File: src/rtl/rns_to_bin_conv.sv
`default_nettype none
// ============================================================================
//  Module   : rns_to_bin_conv
//  Purpose  : Sequential residue-to-binary converter using a mixed-radix digit
//             search, one candidate step per clock.
//  Revision : 1.0  initial release
// ============================================================================
module rns_to_bin_conv #(
  parameter int                       NUM_DOMAINS = 2,
  parameter logic [9*NUM_DOMAINS-1:0] MODULI      = {9'd129, 9'd256},
  parameter int                       OUT_WID     = 16
) (
  input  logic                       clk100,
  input  logic                       reset,
  input  logic                       flush,
  input  logic                       in_valid,
  output logic                       in_ready,
  input  logic [8*NUM_DOMAINS-1:0]   in_residues,
  output logic                       out_valid,
  input  logic                       out_ready,
  output logic [OUT_WID-1:0]         out_data,
  output logic                       out_err,
  output logic                       busy
);

  localparam int c_jw = (NUM_DOMAINS > 1) ? $clog2(NUM_DOMAINS) : 1;

  function automatic logic [8:0] mod_at(input int i);
    return MODULI[9*i +: 9];
  endfunction

  function automatic logic [63:0] prod_upto(input int n);
    logic [63:0] p;
    p = 64'd1;
    for (int i = 0; i < NUM_DOMAINS; i++)
      if (i < n) p = p * {55'd0, mod_at(i)};
    return p;
  endfunction

  function automatic logic [8:0] s_const(input int j, input int k);
    logic [63:0] s;
    s = 64'd1;
    for (int i = 0; i < NUM_DOMAINS; i++)
      if (i < j) s = (s * {55'd0, mod_at(i)}) % {55'd0, mod_at(k)};
    return s[8:0];
  endfunction

  function automatic bit params_ok();
    bit          ok;
    logic [63:0] a, b, tmp;
    ok = (NUM_DOMAINS >= 1) && (NUM_DOMAINS <= 8);
    for (int i = 0; i < NUM_DOMAINS; i++) begin
      if (mod_at(i) < 9'd2 || mod_at(i) > 9'd256) ok = 1'b0;
      for (int j = i + 1; j < NUM_DOMAINS; j++) begin
        a = {55'd0, mod_at(i)};
        b = {55'd0, mod_at(j)};
        for (int g = 0; g < 16; g++)
          if (b != 64'd0) begin
            tmp = a % b;
            a   = b;
            b   = tmp;
          end
        if (a != 64'd1) ok = 1'b0;
      end
    end
    if (OUT_WID < 64 && prod_upto(NUM_DOMAINS) > (64'd1 << OUT_WID)) ok = 1'b0;
    return ok;
  endfunction

  localparam bit c_params_ok = params_ok();

  if (!c_params_ok) begin : g_param_check
    $error("rns_to_bin_conv: illegal NUM_DOMAINS, MODULI or OUT_WID");
  end

  // Elaboration tables: P_j, m_k and S_{j,k} = P_j mod m_k
  logic [OUT_WID-1:0] c_p [NUM_DOMAINS];
  logic [8:0]         c_m [NUM_DOMAINS];
  logic [8:0]         c_s [NUM_DOMAINS][NUM_DOMAINS];

  for (genvar j = 0; j < NUM_DOMAINS; j++) begin : g_const
    assign c_m[j] = mod_at(j);
    assign c_p[j] = OUT_WID'(prod_upto(j));
    for (genvar k = 0; k < NUM_DOMAINS; k++) begin : g_s
      assign c_s[j][k] = s_const(j, k);
    end
  end

  typedef enum logic [1:0] {
    ST_IDLE = 2'd0,
    ST_SCAN = 2'd1,
    ST_DONE = 2'd2
  } state_t;

  state_t              r_state, w_state_next;
  logic [7:0]          r_res [NUM_DOMAINS];
  logic [8:0]          r_t   [NUM_DOMAINS];
  logic [8:0]          w_t_next [NUM_DOMAINS];
  logic [OUT_WID-1:0]  r_x;
  logic [c_jw-1:0]     r_j;
  logic [8:0]          r_cnt;
  logic                r_err;
  logic                w_match, w_last, w_cnt_max;
  logic                w_accept, w_add, w_advance, w_err_set;

  assign w_match   = (r_t[r_j] == {1'b0, r_res[r_j]});
  assign w_last    = (r_j == c_jw'(NUM_DOMAINS - 1));
  assign w_cnt_max = (r_cnt == c_m[r_j] - 9'd1);

  // The sum stays below 2*m_k, so one conditional subtract reduces it
  for (genvar k = 0; k < NUM_DOMAINS; k++) begin : g_tnext
    logic [8:0] w_sum;
    assign w_sum       = r_t[k] + c_s[r_j][k];
    assign w_t_next[k] = (w_sum >= c_m[k]) ? w_sum - c_m[k] : w_sum;
  end

  always_ff @(posedge clk100 or posedge reset) begin
    if (reset) r_state <= ST_IDLE;
    else       r_state <= w_state_next;
  end

  always_comb begin
    w_state_next = r_state;
    w_accept     = 1'b0;
    w_add        = 1'b0;
    w_advance    = 1'b0;
    w_err_set    = 1'b0;
    case (r_state)
      ST_IDLE: if (in_valid) begin
        w_accept     = 1'b1;
        w_state_next = ST_SCAN;
      end
      ST_SCAN: begin
        if (w_match) begin
          if (w_last) w_state_next = ST_DONE;
          else        w_advance    = 1'b1;
        end else if (w_cnt_max) begin
          w_state_next = ST_DONE;
          w_err_set    = 1'b1;
        end else begin
          w_add = 1'b1;
        end
      end
      ST_DONE: if (out_ready) w_state_next = ST_IDLE;
      default: w_state_next = ST_IDLE;
    endcase
    if (flush) begin
      w_state_next = ST_IDLE;
      w_accept     = 1'b0;
      w_add        = 1'b0;
      w_advance    = 1'b0;
      w_err_set    = 1'b0;
    end
  end

  always_ff @(posedge clk100 or posedge reset) begin
    if (reset) begin
      r_x   <= '0;
      r_j   <= '0;
      r_cnt <= '0;
      r_err <= 1'b0;
      for (int k = 0; k < NUM_DOMAINS; k++) begin
        r_res[k] <= '0;
        r_t[k]   <= '0;
      end
    end else begin
      if (w_accept) begin
        r_x   <= '0;
        r_j   <= '0;
        r_cnt <= '0;
        r_err <= 1'b0;
        for (int k = 0; k < NUM_DOMAINS; k++) begin
          r_res[k] <= in_residues[8*k +: 8];
          r_t[k]   <= '0;
        end
      end
      if (w_add) begin
        r_x   <= r_x + c_p[r_j];
        r_cnt <= r_cnt + 9'd1;
        for (int k = 0; k < NUM_DOMAINS; k++) r_t[k] <= w_t_next[k];
      end
      if (w_advance) begin
        r_j   <= r_j + c_jw'(1);
        r_cnt <= '0;
      end
      if (w_err_set) r_err <= 1'b1;
    end
  end

  assign in_ready  = (r_state == ST_IDLE);
  assign busy      = (r_state == ST_SCAN);
  assign out_valid = (r_state == ST_DONE);
  assign out_data  = r_x;
  assign out_err   = r_err & (r_state == ST_DONE);

endmodule
`default_nettype wire

File: config.mk
export PLATFORM = asap7
export DESIGN_NAME = rns_to_bin_conv
export DESIGN_NICKNAME = d
export VERILOG_FILES = /design/src/rtl/rns_to_bin_conv.sv
export SDC_FILE = /design/constraint.sdc
export NUM_CORES = 1
export LEC_CHECK = 0
export ABC_AREA = 1
export BUFFER_PORTS_ARGS = -buffer_cell BUFx2_ASAP7_75t_R
export CORE_MARGIN = 1
export CORE_UTILIZATION = 25
export CORNER = BC
export CTS_BUF_LIST = BUFx8_ASAP7_75t_R
export DETAILED_ROUTE_END_ITERATION = 16
export PLACE_DENSITY_LB_ADDON = 0.2
export RECOVER_POWER = 100
export REMOVE_ABC_BUFFERS = 1
export SLEW_MARGIN = 40
export SYNTH_ARGS = -nofsm -noshare
export SYNTH_HDL_FRONTEND = slang
export SYNTH_SLANG_ARGS = --single-unit
File: constraint.sdc
# times in ps, capacitances in fF
create_clock -name clk100 -period 370 [get_ports clk100]
set_input_delay 37 -clock clk100 [delete_from_list [all_inputs] [get_ports clk100]]
set_output_delay 37 -clock clk100 [all_outputs]
set_load 5 [all_outputs]
==> results of run 1 <==
-- routing by layer --
layer / GRT usage, % / vias up
M7: 0 / -
M6: 0 / 0
M5: 1.520 / 0
M4: 1.380 / 42
M3: 9.657 / 136
M2: 11.39 / 2467
M1: - / 1715
-- critical path: stages, from the launching register on --
cell	delay, ps
DFFASRHQNx1	47
BUFx6f	36
XNOR2x2	39
INVx1	16
AND3x1	29
NAND2x1	17
AOI21x1	27
NOR2x2	14
NOR2x1	35
NOR2x1	20
OAI21x1	12
-- report_power, final --
group | switching (W) | internal [W]
Clock | 0.000104 | 0.000150
Combinational | 0.000343 | 0.000256
Sequential | 0.0000645 | 0.000263
-- cell type report --
class	count	share of cell area [%]
inverters	71	4.079
repair buffers	44	4.343
multi-input cells	357	50.09
clock inverters	3	0.2832
clock buffers	12	2.719
flip-flops and latches	62	30.44
well taps	120	4.532
tie cells	62	3.512
-- placed cells by master (no fill, tap or decap) --
master | synthesis | final
NAND2x1 | 78 | 80
INVx1 | 68 | 68
OAI21x1 | 68 | 68
NOR2x1 | 61 | 63
DFFASRHQNx1 | 62 | 62
TIEHIx1 | 1 | 62
BUFx2 | 4 | 42
XOR2x2 | 38 | 38
AO21x1 | 26 | 26
AOI21x1 | 20 | 20
AND2x2 | 12 | 12
XNOR2x2 | 12 | 12
BUFx8 | 0 | 12
AND3x1 | 10 | 11
OA21x2 | 7 | 7
INVx2 | 3 | 4
NOR3x1 | 4 | 4
NOR2x2 | 5 | 3
NAND3x1 | 3 | 3
OR2x2 | 2 | 2
AO22x1 | 2 | 2
FAx1 | 2 | 2
BUFx6f | 1 | 2
OR3x1 | 1 | 1
OA211x2 | 1 | 1
XNOR2x1 | 1 | 1
OR4x1 | 1 | 1
INVx4 | 0 | 1
INVx3 | 0 | 1
-- per-stage QoR --
step	setup TNS, ps	area (um2)	cells	hold WS (ps)	util [%]
after floorplan	-5362	68.39	552	36.95	-
after global placement	0	75.29	716	37.75	28.31
after detailed placement	0	75.31	716	38.02	28.32
after CTS	0	77.62	731	7.317	29.19
after global routing	0	77.22	731	7.016	29.04
final	0	77.22	731	8.336	29.04
-- sequential cells by signal (all words and copies together), names as in the netlist --
name / cells
r_t: 17
out_data: 16
r_res: 16
r_cnt: 9
r_state: 2
r_err: 1
r_j: 1
-- cells by family after synthesis --
logic type / count (synthesis)
AO/OA/AOI/OAI: 124
buffers and inverters: 88
XOR/XNOR: 51
AND/OR/NAND/NOR: 180
adder cells (fa/ha/maj): 2
flip-flops: 62
other: 1
-- final timing paths --
path,slack [ps],depth (start not counted),end,start
hold reg to reg,38,1,r_cnt[8]$_DFFE_PP0P_,r_cnt[8]$_DFFE_PP0P_
setup / recovery,51,10,r_t[5]$_DFFE_PP0P_,r_j$_DFFE_PP0P_
min in group asynchronous,103,2,r_cnt[4]$_DFFE_PP0P_,reset
setup reg to reg,51,10,r_t[5]$_DFFE_PP0P_,r_j$_DFFE_PP0P_
hold / removal,8,2,r_res[2]$_DFFE_PP0P_,in_residues[10]
max in group asynchronous,208,2,r_res[1]$_DFFE_PP0P_,reset
==> metrics.txt, run 1 <==
# TYPE chip_impl_metric gauge
chip_impl_info{name="status",value="complete, but fails checks"} 1
chip_impl_info{name="violations",value="max-capacitance violations, max-slew violations"} 1
chip_impl_metric{name="maximum_vdd_ir_drop",unit="mV"} 3.868
chip_impl_metric{name="pwr_density_cell",unit="nW/um2"} 15280
chip_impl_info{name="synth_top_cells_by_count",value="NAND2x1 (78), INVx1 (68), OAI21x1 (68), DFFASRHQNx1 (62), NOR2x1 (61)"} 1
chip_impl_metric{name="post-route-worst-setup-slack",unit="ps"} 50.88
chip_impl_metric{name="worst_pin_slew",unit="ps"} 407.1
chip_impl_metric{name="crit_arrival",unit="ps"} 345
chip_impl_info{name="tritoncts",value="done"} 1
chip_impl_metric{name="yosys.cell_types.count",unit=""} 31
chip_impl_metric{name="clk_pin_slew_worst_paths",unit="ps"} 12
chip_impl_metric{name="die_h",unit="um"} 18.47
chip_impl_info{name="setup.worst_path.start_class",value="register"} 1
chip_impl_metric{name="buffers_inserted_during_post_cts_setup_optimization",unit=""} 0
chip_impl_metric{name="number_of_drc_violations_after_detailed_routing",unit=""} 0
chip_impl_metric{name="yosys.area_share.xor_xnor",unit="%"} 12.08
chip_impl_metric{name="layout_worst_path_cycle_share",unit="%"} 86.25
chip_impl_metric{name="synth_top_area_share",unit="%"} 34.65
chip_impl_metric{name="cts_buffers",unit=""} 9
chip_impl_info{name="worst-setup-path-type",value="register to register"} 1
chip_impl_metric{name="first_pass_grt_wire_length",unit="um"} 2151
chip_impl_metric{name="clk_latency",unit="ps"} 41
chip_impl_metric{name="finalClockSkew",unit="ps"} 2.397
chip_impl_info{name="postSynth.topFlopCell",value="DFFASRHQNx1"} 1
chip_impl_info{name="dr.max_layer_used",value="M5"} 1
chip_impl_metric{name="power",unit="W"} 0.001180
chip_impl_metric{name="drt-total-wl",unit="um"} 1330
chip_impl_metric{name="wire_length_per_cell_after_detailed_routing",unit="um"} 1.819
chip_impl_info{name="hold_class",value="primary input to register"} 1
chip_impl_metric{name="clock_sink_count",unit=""} 62
chip_impl_metric{name="drt_first_iter_violations",unit=""} 85
chip_impl_metric{name="m4_wirelength",unit="um"} 63
chip_impl_metric{name="postCtsHoldBufs",unit=""} 0
chip_impl_info{name="post-synth-top-area-cell",value="DFFASRHQNx1"} 1
chip_impl_metric{name="yosys_warnings",unit=""} 1
chip_impl_metric{name="n_fill_cell",unit=""} 1238
chip_impl_metric{name="detailroute.wirelength.m3",unit="um"} 658
chip_impl_metric{name="syn_to_final_growth",unit="%"} 13.84
chip_impl_metric{name="place.port_buffers",unit=""} 40
chip_impl_metric{name="clock.fmax",unit="GHz"} 3.134
chip_impl_metric{name="detail_route.vias_per_cell",unit=""} 5.964
chip_impl_metric{name="wirelength_m2",unit="um"} 568
chip_impl_metric{name="post-route-min-period",unit="ps"} 319.1
chip_impl_metric{name="width_of_the_chip",unit="um"} 18.47
chip_impl_metric{name="nNetsFinal",unit=""} 630
chip_impl_metric{name="proportion_of_synthesized_chip_area_in_sequential_cells",unit="%"} 34.65
chip_impl_metric{name="avgSynthCellArea",unit="um2"} 0.1335
chip_impl_metric{name="synthCells",unit=""} 508
chip_impl_metric{name="h-tree-depth",unit=""} 3
chip_impl_metric{name="synth_adder_area_share",unit="%"} 0.6019
chip_impl_metric{name="post-dp-hpwl",unit="um"} 941.8
chip_impl_info{name="grt_setup_unrepaired",value="no"} 1
chip_impl_metric{name="ioPinCount",unit=""} 41
chip_impl_metric{name="worst_slew_margin_relative_to_its_limit",unit="%"} -27.21
chip_impl_metric{name="syn_area",unit="um2"} 67.83
chip_impl_info{name="dominant_combinational_cell_family_by_area_after_synthesis",value="simple AND/OR/NAND/NOR gates"} 1
chip_impl_metric{name="design.core.area",unit="um2"} 265.9
chip_impl_info{name="synthTopCellsByArea",value="DFFASRHQNx1 (35%), OAI21x1 (12%), NAND2x1 (10%)"} 1
chip_impl_metric{name="place_congestion",unit=""} 0.5311
chip_impl_info{name="critical_path.endpoint_type",value="register"} 1
chip_impl_metric{name="final_antenna_net_count",unit=""} 0
chip_impl_metric{name="seqCellArea",unit="um2"} 23.50
chip_impl_metric{name="timing.final.setup_violations",unit=""} 0
chip_impl_metric{name="fp.dieArea",unit="um2"} 341.2
chip_impl_metric{name="number_of_buffers_on_the_longest_clock_path",unit=""} 2
chip_impl_metric{name="data_required_critical_path",unit="ps"} 396
chip_impl_metric{name="initial_cell_density_of_the_core",unit="%"} 25.50
chip_impl_metric{name="grt_usage",unit="%"} 4.895
chip_impl_metric{name="cts_resized",unit=""} 0
chip_impl_metric{name="max_cap_viols",unit=""} 1
chip_impl_metric{name="synth_compound_area_share",unit="%"} 20.10
chip_impl_info{name="yosysMostFrequentCell",value="NAND2x1"} 1
chip_impl_metric{name="synth-seq-cells",unit=""} 62
chip_impl_metric{name="worst-path-max-fanout",unit=""} 45
chip_impl_metric{name="synthSimpleGateAreaFrac",unit="%"} 24.76
chip_impl_metric{name="grt_start_max_net_pins",unit=""} 63
chip_impl_metric{name="detailedRoute.firstPassIterationCount",unit=""} 3
chip_impl_metric{name="global_route.overflow_total",unit=""} 0
chip_impl_metric{name="placementRows",unit=""} 60
chip_impl_metric{name="timing_max_transition_violations_final",unit=""} 63
chip_impl_metric{name="route.vias.total",unit=""} 4360
chip_impl_metric{name="power_leakage",unit="nW"} 40.33
chip_impl_metric{name="async_flop_share",unit="%"} 100.0
chip_impl_metric{name="multiInputGateArea",unit="um2"} 38.68
chip_impl_metric{name="vias_in_the_first_global_route",unit=""} 4350
chip_impl_metric{name="layout-drive-gt1-share",unit="%"} 22.42
chip_impl_metric{name="hold_viol",unit=""} 0
chip_impl_info{name="cts-root-buf",value="BUFx8"} 1
chip_impl_metric{name="num_antenna_cells",unit=""} 0
chip_impl_metric{name="detailedPlace.worstSlack",unit="ps"} 76.03
No activity file was read; power rests on OpenSTA's default activity.
==> inputs of run 2 (changes only) <==
--- a/config.mk
+++ b/config.mk
@@ -7,7 +7,8 @@
 export LEC_CHECK = 0
 export ABC_AREA = 1
 export BUFFER_PORTS_ARGS = -buffer_cell BUFx2_ASAP7_75t_R
-export CORE_MARGIN = 1
+export CAP_MARGIN = 15
+export CORE_MARGIN = 0.75
 export CORE_UTILIZATION = 25
 export CORNER = BC
 export CTS_BUF_LIST = BUFx8_ASAP7_75t_R
==> constraint.sdc (replaced) <==
# times in ps, capacitances in fF
create_clock -name clk100 -period 380 [get_ports clk100]
set_input_delay 38 -clock clk100 [delete_from_list [all_inputs] [get_ports clk100]]
set_output_delay 38 -clock clk100 [all_outputs]
set_load 5 [all_outputs]
==> run 2 against run 1 <==
Effect of this change: the flow still finishes with violations (max-capacitance violations, max-slew violations); first-iteration DRC count fell by 33%; maximum frequency rose by 1.8%; non-clock buffer count rose by 1; largest power group unchanged; highest routed layer unchanged.
==> metrics.txt, run 2 (synthesis gave the netlist of run 1 again) <==
# TYPE chip_impl_metric gauge
chip_impl_metric{name="swShare",unit="%"} 43.16
chip_impl_metric{name="internal_power",unit="W"} 0.0006520
chip_impl_info{name="setup.worst_path.start_class",value="register"} 1
chip_impl_metric{name="layout_worst_path_cycle_share",unit="%"} 82.49
chip_impl_metric{name="worst_pin_slew",unit="ps"} 404.2
chip_impl_metric{name="layout-drive-gt1-share",unit="%"} 23.04
chip_impl_metric{name="first_pass_grt_wire_length",unit="um"} 2123
chip_impl_info{name="most_frequent_cells_in_the_layout",value="NAND2x1 (79), INVx1 (69), OAI21x1 (68)"} 1
chip_impl_info{name="violations",value="max-capacitance violations, max-slew violations"} 1
chip_impl_metric{name="fin_util",unit="%"} 29.17
chip_impl_metric{name="syn_to_final_growth",unit="%"} 14.38
chip_impl_metric{name="grt_start_max_net_pins",unit=""} 63
chip_impl_metric{name="fin_tns_setup",unit="ps"} 0
chip_impl_metric{name="drt_first_iter_violations",unit=""} 57
chip_impl_info{name="critical_path.cell_chain",value="INVx1 -> NOR2x1 -> AOI21x1 -> XNOR2x2 -> NOR3x1 -> INVx1 -> OAI21x1 -> NOR2x1 -> BUFx6f -> NAND2x1 -> OAI21x1"} 1
chip_impl_metric{name="pwr_density_cell",unit="nW/um2"} 14790
chip_impl_metric{name="max_cap_viols",unit=""} 1
chip_impl_metric{name="grt.m4_usage",unit="%"} 1.582
chip_impl_info{name="status",value="complete, but fails checks"} 1
chip_impl_metric{name="power_leakage",unit="nW"} 40.72
chip_impl_info{name="cts-root-buf",value="BUFx8"} 1
chip_impl_metric{name="final_antenna_net_count",unit=""} 0
chip_impl_info{name="cpLargestDelayFamily",value="buffers and inverters"} 1
chip_impl_metric{name="ioPinCount",unit=""} 41
chip_impl_info{name="crit_slowest_cell",value="INVx1"} 1
chip_impl_metric{name="hold_viol",unit=""} 0
chip_impl_metric{name="nNetsFinal",unit=""} 631
chip_impl_metric{name="p_sw",unit="W"} 0.0004952
chip_impl_metric{name="die_h",unit="um"} 17.97
chip_impl_metric{name="timing.final.setup_violations",unit=""} 0
chip_impl_metric{name="power_frac_clock",unit="%"} 21.3
chip_impl_metric{name="place_congestion",unit=""} 0.5233
chip_impl_metric{name="data_required_critical_path",unit="ps"} 414
chip_impl_metric{name="timing_max_transition_violations_final",unit=""} 63
chip_impl_metric{name="globalRoutem3Util",unit="%"} 10.63
chip_impl_info{name="hold_class",value="primary input to register"} 1
chip_impl_metric{name="h-tree-depth",unit=""} 3
chip_impl_metric{name="wire_length_per_cell_after_detailed_routing",unit="um"} 1.739
chip_impl_metric{name="crit_arrival",unit="ps"} 347
chip_impl_metric{name="clock.fmax",unit="GHz"} 3.190
chip_impl_metric{name="postCtsHoldBufs",unit=""} 0
chip_impl_metric{name="detailedRoute.firstPassIterationCount",unit=""} 3
chip_impl_metric{name="route.vias.total",unit=""} 4320
chip_impl_metric{name="maximum_vdd_ir_drop",unit="mV"} 3.910
chip_impl_info{name="tritoncts",value="done"} 1
chip_impl_metric{name="post-route-min-period",unit="ps"} 313.5
chip_impl_metric{name="global_route.overflow_total",unit=""} 0
chip_impl_metric{name="finalClockSkew",unit="ps"} 3.418
chip_impl_metric{name="pwr-share-seq",unit="%"} 27.7
chip_impl_metric{name="clock_sink_count",unit=""} 62
chip_impl_metric{name="clk_pin_slew_worst_paths",unit="ps"} 13
chip_impl_metric{name="post-dp-hpwl",unit="um"} 947
chip_impl_metric{name="grt_use_m2",unit="%"} 11.47
chip_impl_metric{name="fp.dieArea",unit="um2"} 323.0
chip_impl_metric{name="largest_register_ffs",unit=""} 17
chip_impl_metric{name="worst-path-max-fanout",unit=""} 40
chip_impl_metric{name="number_of_drc_violations_after_detailed_routing",unit=""} 0
chip_impl_metric{name="width_of_the_chip",unit="um"} 17.97
chip_impl_metric{name="worst_slew_margin_relative_to_its_limit",unit="%"} -26.31
chip_impl_info{name="registers.top_by_ff_count",value="r_t"} 1
chip_impl_metric{name="cts_resized",unit=""} 0
chip_impl_metric{name="buffers_inserted_during_post_cts_setup_optimization",unit=""} 0
chip_impl_metric{name="number_of_buffers_on_the_longest_clock_path",unit=""} 2
chip_impl_metric{name="placementRows",unit=""} 60
chip_impl_metric{name="place.port_buffers",unit=""} 40
chip_impl_metric{name="fin_worst_hold_slack",unit="ps"} 8.277
chip_impl_info{name="worst-setup-path-type",value="register to register"} 1
chip_impl_metric{name="share_comb_of_total_power",unit="%"} 50.9
chip_impl_info{name="grt_setup_unrepaired",value="no"} 1
chip_impl_metric{name="vias_in_the_first_global_route",unit=""} 4427
chip_impl_metric{name="cts_buffers",unit=""} 9
chip_impl_metric{name="drt-total-wl",unit="um"} 1273
chip_impl_metric{name="clk_latency",unit="ps"} 41
chip_impl_metric{name="design.core.area",unit="um2"} 265.9
chip_impl_info{name="critical_path.endpoint_type",value="register"} 1
chip_impl_metric{name="cp_num_buf_inv",unit=""} 3
chip_impl_info{name="layout_commonest_cell",value="NAND2x1"} 1
chip_impl_metric{name="initial_cell_density_of_the_core",unit="%"} 25.50
chip_impl_metric{name="num_antenna_cells",unit=""} 0
chip_impl_metric{name="detail_route.vias_per_cell",unit=""} 5.902
chip_impl_info{name="grt-busiest-layer",value="M2"} 1
chip_impl_metric{name="critical_path.max_stage_delay",unit="ps"} 51
chip_impl_metric{name="grt_usage",unit="%"} 5.138
run 2: cell count changes in the layout (fill, tap and decap cells not counted), sizes merged:
cell,previous run,this run
BUF,56,57
run 2: path summary, 6_finish.rpt:
check	depth (start not counted)	start	to	slack, ps
min reg2reg	1	r_t[11]$_DFFE_PP0P_	r_t[11]$_DFFE_PP0P_	38
min	2	in_residues[8]	r_res[0]$_DFFE_PP0P_	8
max reg2reg	11	r_j$_DFFE_PP0P_	out_data[4]$_DFFE_PP0P_	67
max in group asynchronous	2	reset	r_res[8]$_DFFE_PP0P_	220
max	11	r_j$_DFFE_PP0P_	out_data[4]$_DFFE_PP0P_	67
min in group asynchronous	2	reset	out_data[4]$_DFFE_PP0P_	99
run 2: layer usage:
metal / wire length [um] / vias to the layer above
M7: 0 / -
M6: 0 / 0
M5: 34 / 0
M4: 49 / 41
M3: 640 / 95
M2: 548 / 2467
M1: - / 1717
run 2: power groups by stage:
stage	Combinational, W	Clock [W]	Sequential, W
6_report	0.000584	0.000244	0.000318
5_1_grt	0.000616	0.000260	0.000323
4_1_cts	0.000592	0.000250	0.000319
3_5_place_dp	0.000590	0	0.000323
3_3_place_gp	0.000588	0	0.000322
2_1_floorplan	0.000519	0	0.000328
run 2: through the flow:
step | worst slack [ps] | power, W | cells | area (um2)
global placement | 91.90 | 0.0009100 | 717 | 75.38
CTS | 89.87 | 0.001161 | 732 | 77.71
global route | 49.14 | 0.001199 | 732 | 77.58
detailed placement | 92.60 | 0.0009130 | 717 | 75.39
finish | 66.52 | 0.001147 | 732 | 77.58
floorplan | -124.0 | 0.0008477 | 552 | 68.39
run 2: cell type report:
class | count | area [um2]
clock buffers | 12 | 2.100
clock inverters | 3 | 0.2187
fillers | 1257 | 188.4
inverters | 71 | 3.135
multi-input cells | 357 | 38.97
flip-flops and latches | 62 | 23.50
well taps | 120 | 3.499
tie cells | 62 | 2.712
repair buffers | 45 | 3.441
run 2: worst reg2reg max path: stages (launching register included):
cell         delay [ps]
DFFASRHQNx1          49
INVx1                51
NOR2x1               37
AOI21x1              20
XNOR2x2              31
NOR3x1               14
INVx1                10
OAI21x1              11
NOR2x1               10
BUFx6f               29
NAND2x1              37
OAI21x1              11
==> inputs of run 3 (changes only) <==
==> constraint.sdc (replaced) <==
# times in ps, capacitances in fF
create_clock -name clk100 -period 270 [get_ports clk100]
set_input_delay 27 -clock clk100 [delete_from_list [all_inputs] [get_ports clk100]]
set_output_delay 27 -clock clk100 [all_outputs]
set_load 5 [all_outputs]
==> run 3 against run 2 <==
Effect of this change: the flow now finishes without violations; critical endpoint is now r_t[1]$_DFFE_PP0P_; hold slack about the same; sequential share of layout area is 2.0 points lower; critical path type unchanged; die area unchanged; total power up 45%; critical path depth is 1 higher; utilization grew 2.0 points; largest cell class unchanged.
==> metrics.txt, run 3 (synthesis gave the netlist of run 1 again) <==
# TYPE chip_impl_metric gauge
chip_impl_metric{name="clock_sink_count",unit=""} 62
chip_impl_metric{name="m4_wirelength",unit="um"} 51
chip_impl_metric{name="grt_start_max_net_pins",unit=""} 38
chip_impl_metric{name="clock.fmax",unit="GHz"} 3.814
chip_impl_metric{name="place_congestion",unit=""} 0.5297
chip_impl_metric{name="layout-drive-gt1-share",unit="%"} 29.64
chip_impl_info{name="status",value="finished clean"} 1
chip_impl_metric{name="grt_usage",unit="%"} 5.380
chip_impl_metric{name="route.vias.total",unit=""} 4635
chip_impl_info{name="worst-setup-path-type",value="register to register"} 1
chip_impl_metric{name="place.port_buffers",unit=""} 40
chip_impl_metric{name="ioPinCount",unit=""} 41
chip_impl_metric{name="clk_latency",unit="ps"} 41
chip_impl_metric{name="final_antenna_net_count",unit=""} 0
chip_impl_metric{name="first_pass_grt_wire_length",unit="um"} 2220
chip_impl_metric{name="timing_max_transition_violations_final",unit=""} 0
chip_impl_metric{name="placementRows",unit=""} 60
chip_impl_metric{name="finalClockSkew",unit="ps"} 2.461
chip_impl_info{name="layout_commonest_cell",value="NAND2x1"} 1
chip_impl_metric{name="clk_pin_slew_worst_paths",unit="ps"} 11
chip_impl_info{name="cts-root-buf",value="BUFx8"} 1
chip_impl_metric{name="crit_arrival",unit="ps"} 288
chip_impl_metric{name="vias_in_the_first_global_route",unit=""} 4548
chip_impl_info{name="crit-reg2reg-launch",value="r_j$_DFFE_PP0P_"} 1
chip_impl_info{name="grt_setup_unrepaired",value="yes"} 1
chip_impl_info{name="critical_path.cell_chain",value="BUFx6f -> BUFx3 -> XNOR2x2 -> NOR2x1 -> NAND2x1 -> OAI21x1 -> XOR2x2 -> NOR2x2 -> NOR2x2 -> BUFx4f -> NOR2x1 -> OAI21x1"} 1
chip_impl_info{name="crit_slowest_cell",value="DFFASRHQNx1"} 1
chip_impl_metric{name="worst-path-max-fanout",unit=""} 9
chip_impl_metric{name="n_fill_cell",unit=""} 1289
chip_impl_metric{name="nNetsFinal",unit=""} 686
chip_impl_metric{name="power_leakage",unit="nW"} 47.52
chip_impl_metric{name="detailroute.wirelength.m3",unit="um"} 714
chip_impl_metric{name="worst_pin_slew",unit="ps"} 243.6
chip_impl_metric{name="hold_viol",unit=""} 0
chip_impl_metric{name="h-tree-depth",unit=""} 3
chip_impl_metric{name="detailedPlace.worstSlack",unit="ps"} 7.191
chip_impl_metric{name="critical_path.max_stage_delay",unit="ps"} 42
chip_impl_metric{name="layout_worst_path_cycle_share",unit="%"} 97.11
chip_impl_metric{name="largest_register_ffs",unit=""} 17
chip_impl_info{name="timing.critical_path.from",value="r_j$_DFFE_PP0P_"} 1
chip_impl_metric{name="wirelength_m2",unit="um"} 571
chip_impl_metric{name="data_required_critical_path",unit="ps"} 296
chip_impl_metric{name="worst_slew_margin_relative_to_its_limit",unit="%"} 23.89
chip_impl_metric{name="post-route-min-period",unit="ps"} 262.2
chip_impl_metric{name="design.core.area",unit="um2"} 265.9
chip_impl_metric{name="wire_length_per_cell_after_detailed_routing",unit="um"} 1.744
chip_impl_metric{name="post-dp-hpwl",unit="um"} 1029
chip_impl_metric{name="global_route.overflow_total",unit=""} 0
chip_impl_info{name="registers.top_by_ff_count",value="r_t"} 1
chip_impl_info{name="setup.worst_path.start_class",value="register"} 1
chip_impl_metric{name="die_h",unit="um"} 17.97
chip_impl_metric{name="detail_route.vias_per_cell",unit=""} 5.882
chip_impl_info{name="most_frequent_cells_in_the_layout",value="NAND2x1 (78), INVx1 (70), OAI21x1 (68)"} 1
chip_impl_metric{name="post-route-worst-setup-slack",unit="ps"} 7.794
chip_impl_metric{name="cts_buffers",unit=""} 9
chip_impl_info{name="min_from",value="out_ready"} 1
chip_impl_metric{name="drt_first_iter_violations",unit=""} 94
chip_impl_metric{name="detailedRoute.firstPassIterationCount",unit=""} 2
chip_impl_info{name="tritoncts",value="done"} 1
chip_impl_metric{name="seqCellArea",unit="um2"} 23.50
chip_impl_info{name="critical_path.endpoint_type",value="register"} 1
chip_impl_metric{name="fin_tns_setup",unit="ps"} 0
chip_impl_metric{name="number_of_drc_violations_after_detailed_routing",unit=""} 0
chip_impl_metric{name="max_cap_viols",unit=""} 0
chip_impl_metric{name="timing.final.setup_violations",unit=""} 0
chip_impl_metric{name="pwr_density_cell",unit="nW/um2"} 20100
chip_impl_metric{name="num_antenna_cells",unit=""} 0
chip_impl_metric{name="width_of_the_chip",unit="um"} 17.97
chip_impl_metric{name="number_of_buffers_on_the_longest_clock_path",unit=""} 2
chip_impl_metric{name="multiInputGateArea",unit="um2"} 39.09
chip_impl_metric{name="fp.dieArea",unit="um2"} 323.0
chip_impl_metric{name="drt-total-wl",unit="um"} 1374
chip_impl_metric{name="fin_util",unit="%"} 31.18
chip_impl_metric{name="initial_cell_density_of_the_core",unit="%"} 25.50
chip_impl_info{name="hold_class",value="primary input to register"} 1
chip_impl_metric{name="maximum_vdd_ir_drop",unit="mV"} 5.886
chip_impl_metric{name="fin_worst_hold_slack",unit="ps"} 8.247
chip_impl_metric{name="syn_to_final_growth",unit="%"} 22.27
-- run 3: layout make-up --
| type | instances | area share, % |
|---|---|---|
| timing repair buffer | 100 | 10.69 |
| clock buffer | 10 | 2.110 |
| tap | 120 | 4.219 |
| multi-input combinational | 357 | 47.13 |
| clock inverter | 6 | 0.4219 |
| inverter | 71 | 3.815 |
| sequential | 62 | 28.34 |
| tie | 62 | 3.270 |
-- run 3: worst paths after layout --
kind                                      endpoint  slack (ps)  cells after the start
max in group asynchronous        r_err$_DFFE_PP0P_         112                      3
max                             r_t[1]$_DFFE_PP0P_           8                     12
min reg2reg                    r_t[10]$_DFFE_PP0P_          38                      1
min                         r_state[1]$_DFFE_PP0P_           8                      3
min in group asynchronous  out_data[3]$_DFFE_PP0P_          48                      2
max reg2reg                     r_t[1]$_DFFE_PP0P_           8                     12
-- run 3: what timing repair did --
item / in CTS / in global routing
setup endpoints to repair: 0 / 32
hold buffers: 16 / 0
hold endpoints to repair: 16 / 0
setup buffers: 0 / 5
resized for setup: 0 / 11
-- run 3: through the flow --
stage / cell area [um2] / power [W] / std cells
global placement: 78.59 / 0.001336 / 749
global route: 82.93 / 0.001743 / 788
floorplan: 68.39 / 0.001193 / 552
CTS: 81.85 / 0.001663 / 781
finish: 82.93 / 0.001667 / 788
detailed placement: 78.59 / 0.001338 / 749
-- run 3: where the power goes --
part	switching [W]	leakage [nW]	internal [W]	total, W
clock	0.000139	1.72	0.000174	0.000313
combinational	0.000494	39.3	0.000416	0.000910
sequential	0.0000844	6.49	0.000360	0.000445
-- run 3: critical path: cells and delay by family, from the launching register on --
kind                      cells  cell delay (ps)
buffers and inverters         3               55
DFF                           1               42
and+or+nand+nor               5               56
xor gates and xnor gates      2               64
AOI/OAI and AO/OA             2               26
-- run 3: metal layers --
layer | up-vias | part of all wire (%) | GRT usage [%]
M1 | 1828 | - | -
M2 | 2643 | 42 | 12.07
M3 | 124 | 52 | 11.25
M4 | 40 | 3.7 | 1.205
M5 | 0 | 2.6 | 1.613
M6 | 0 | 0 | 0
M7 | - | 0 | 0
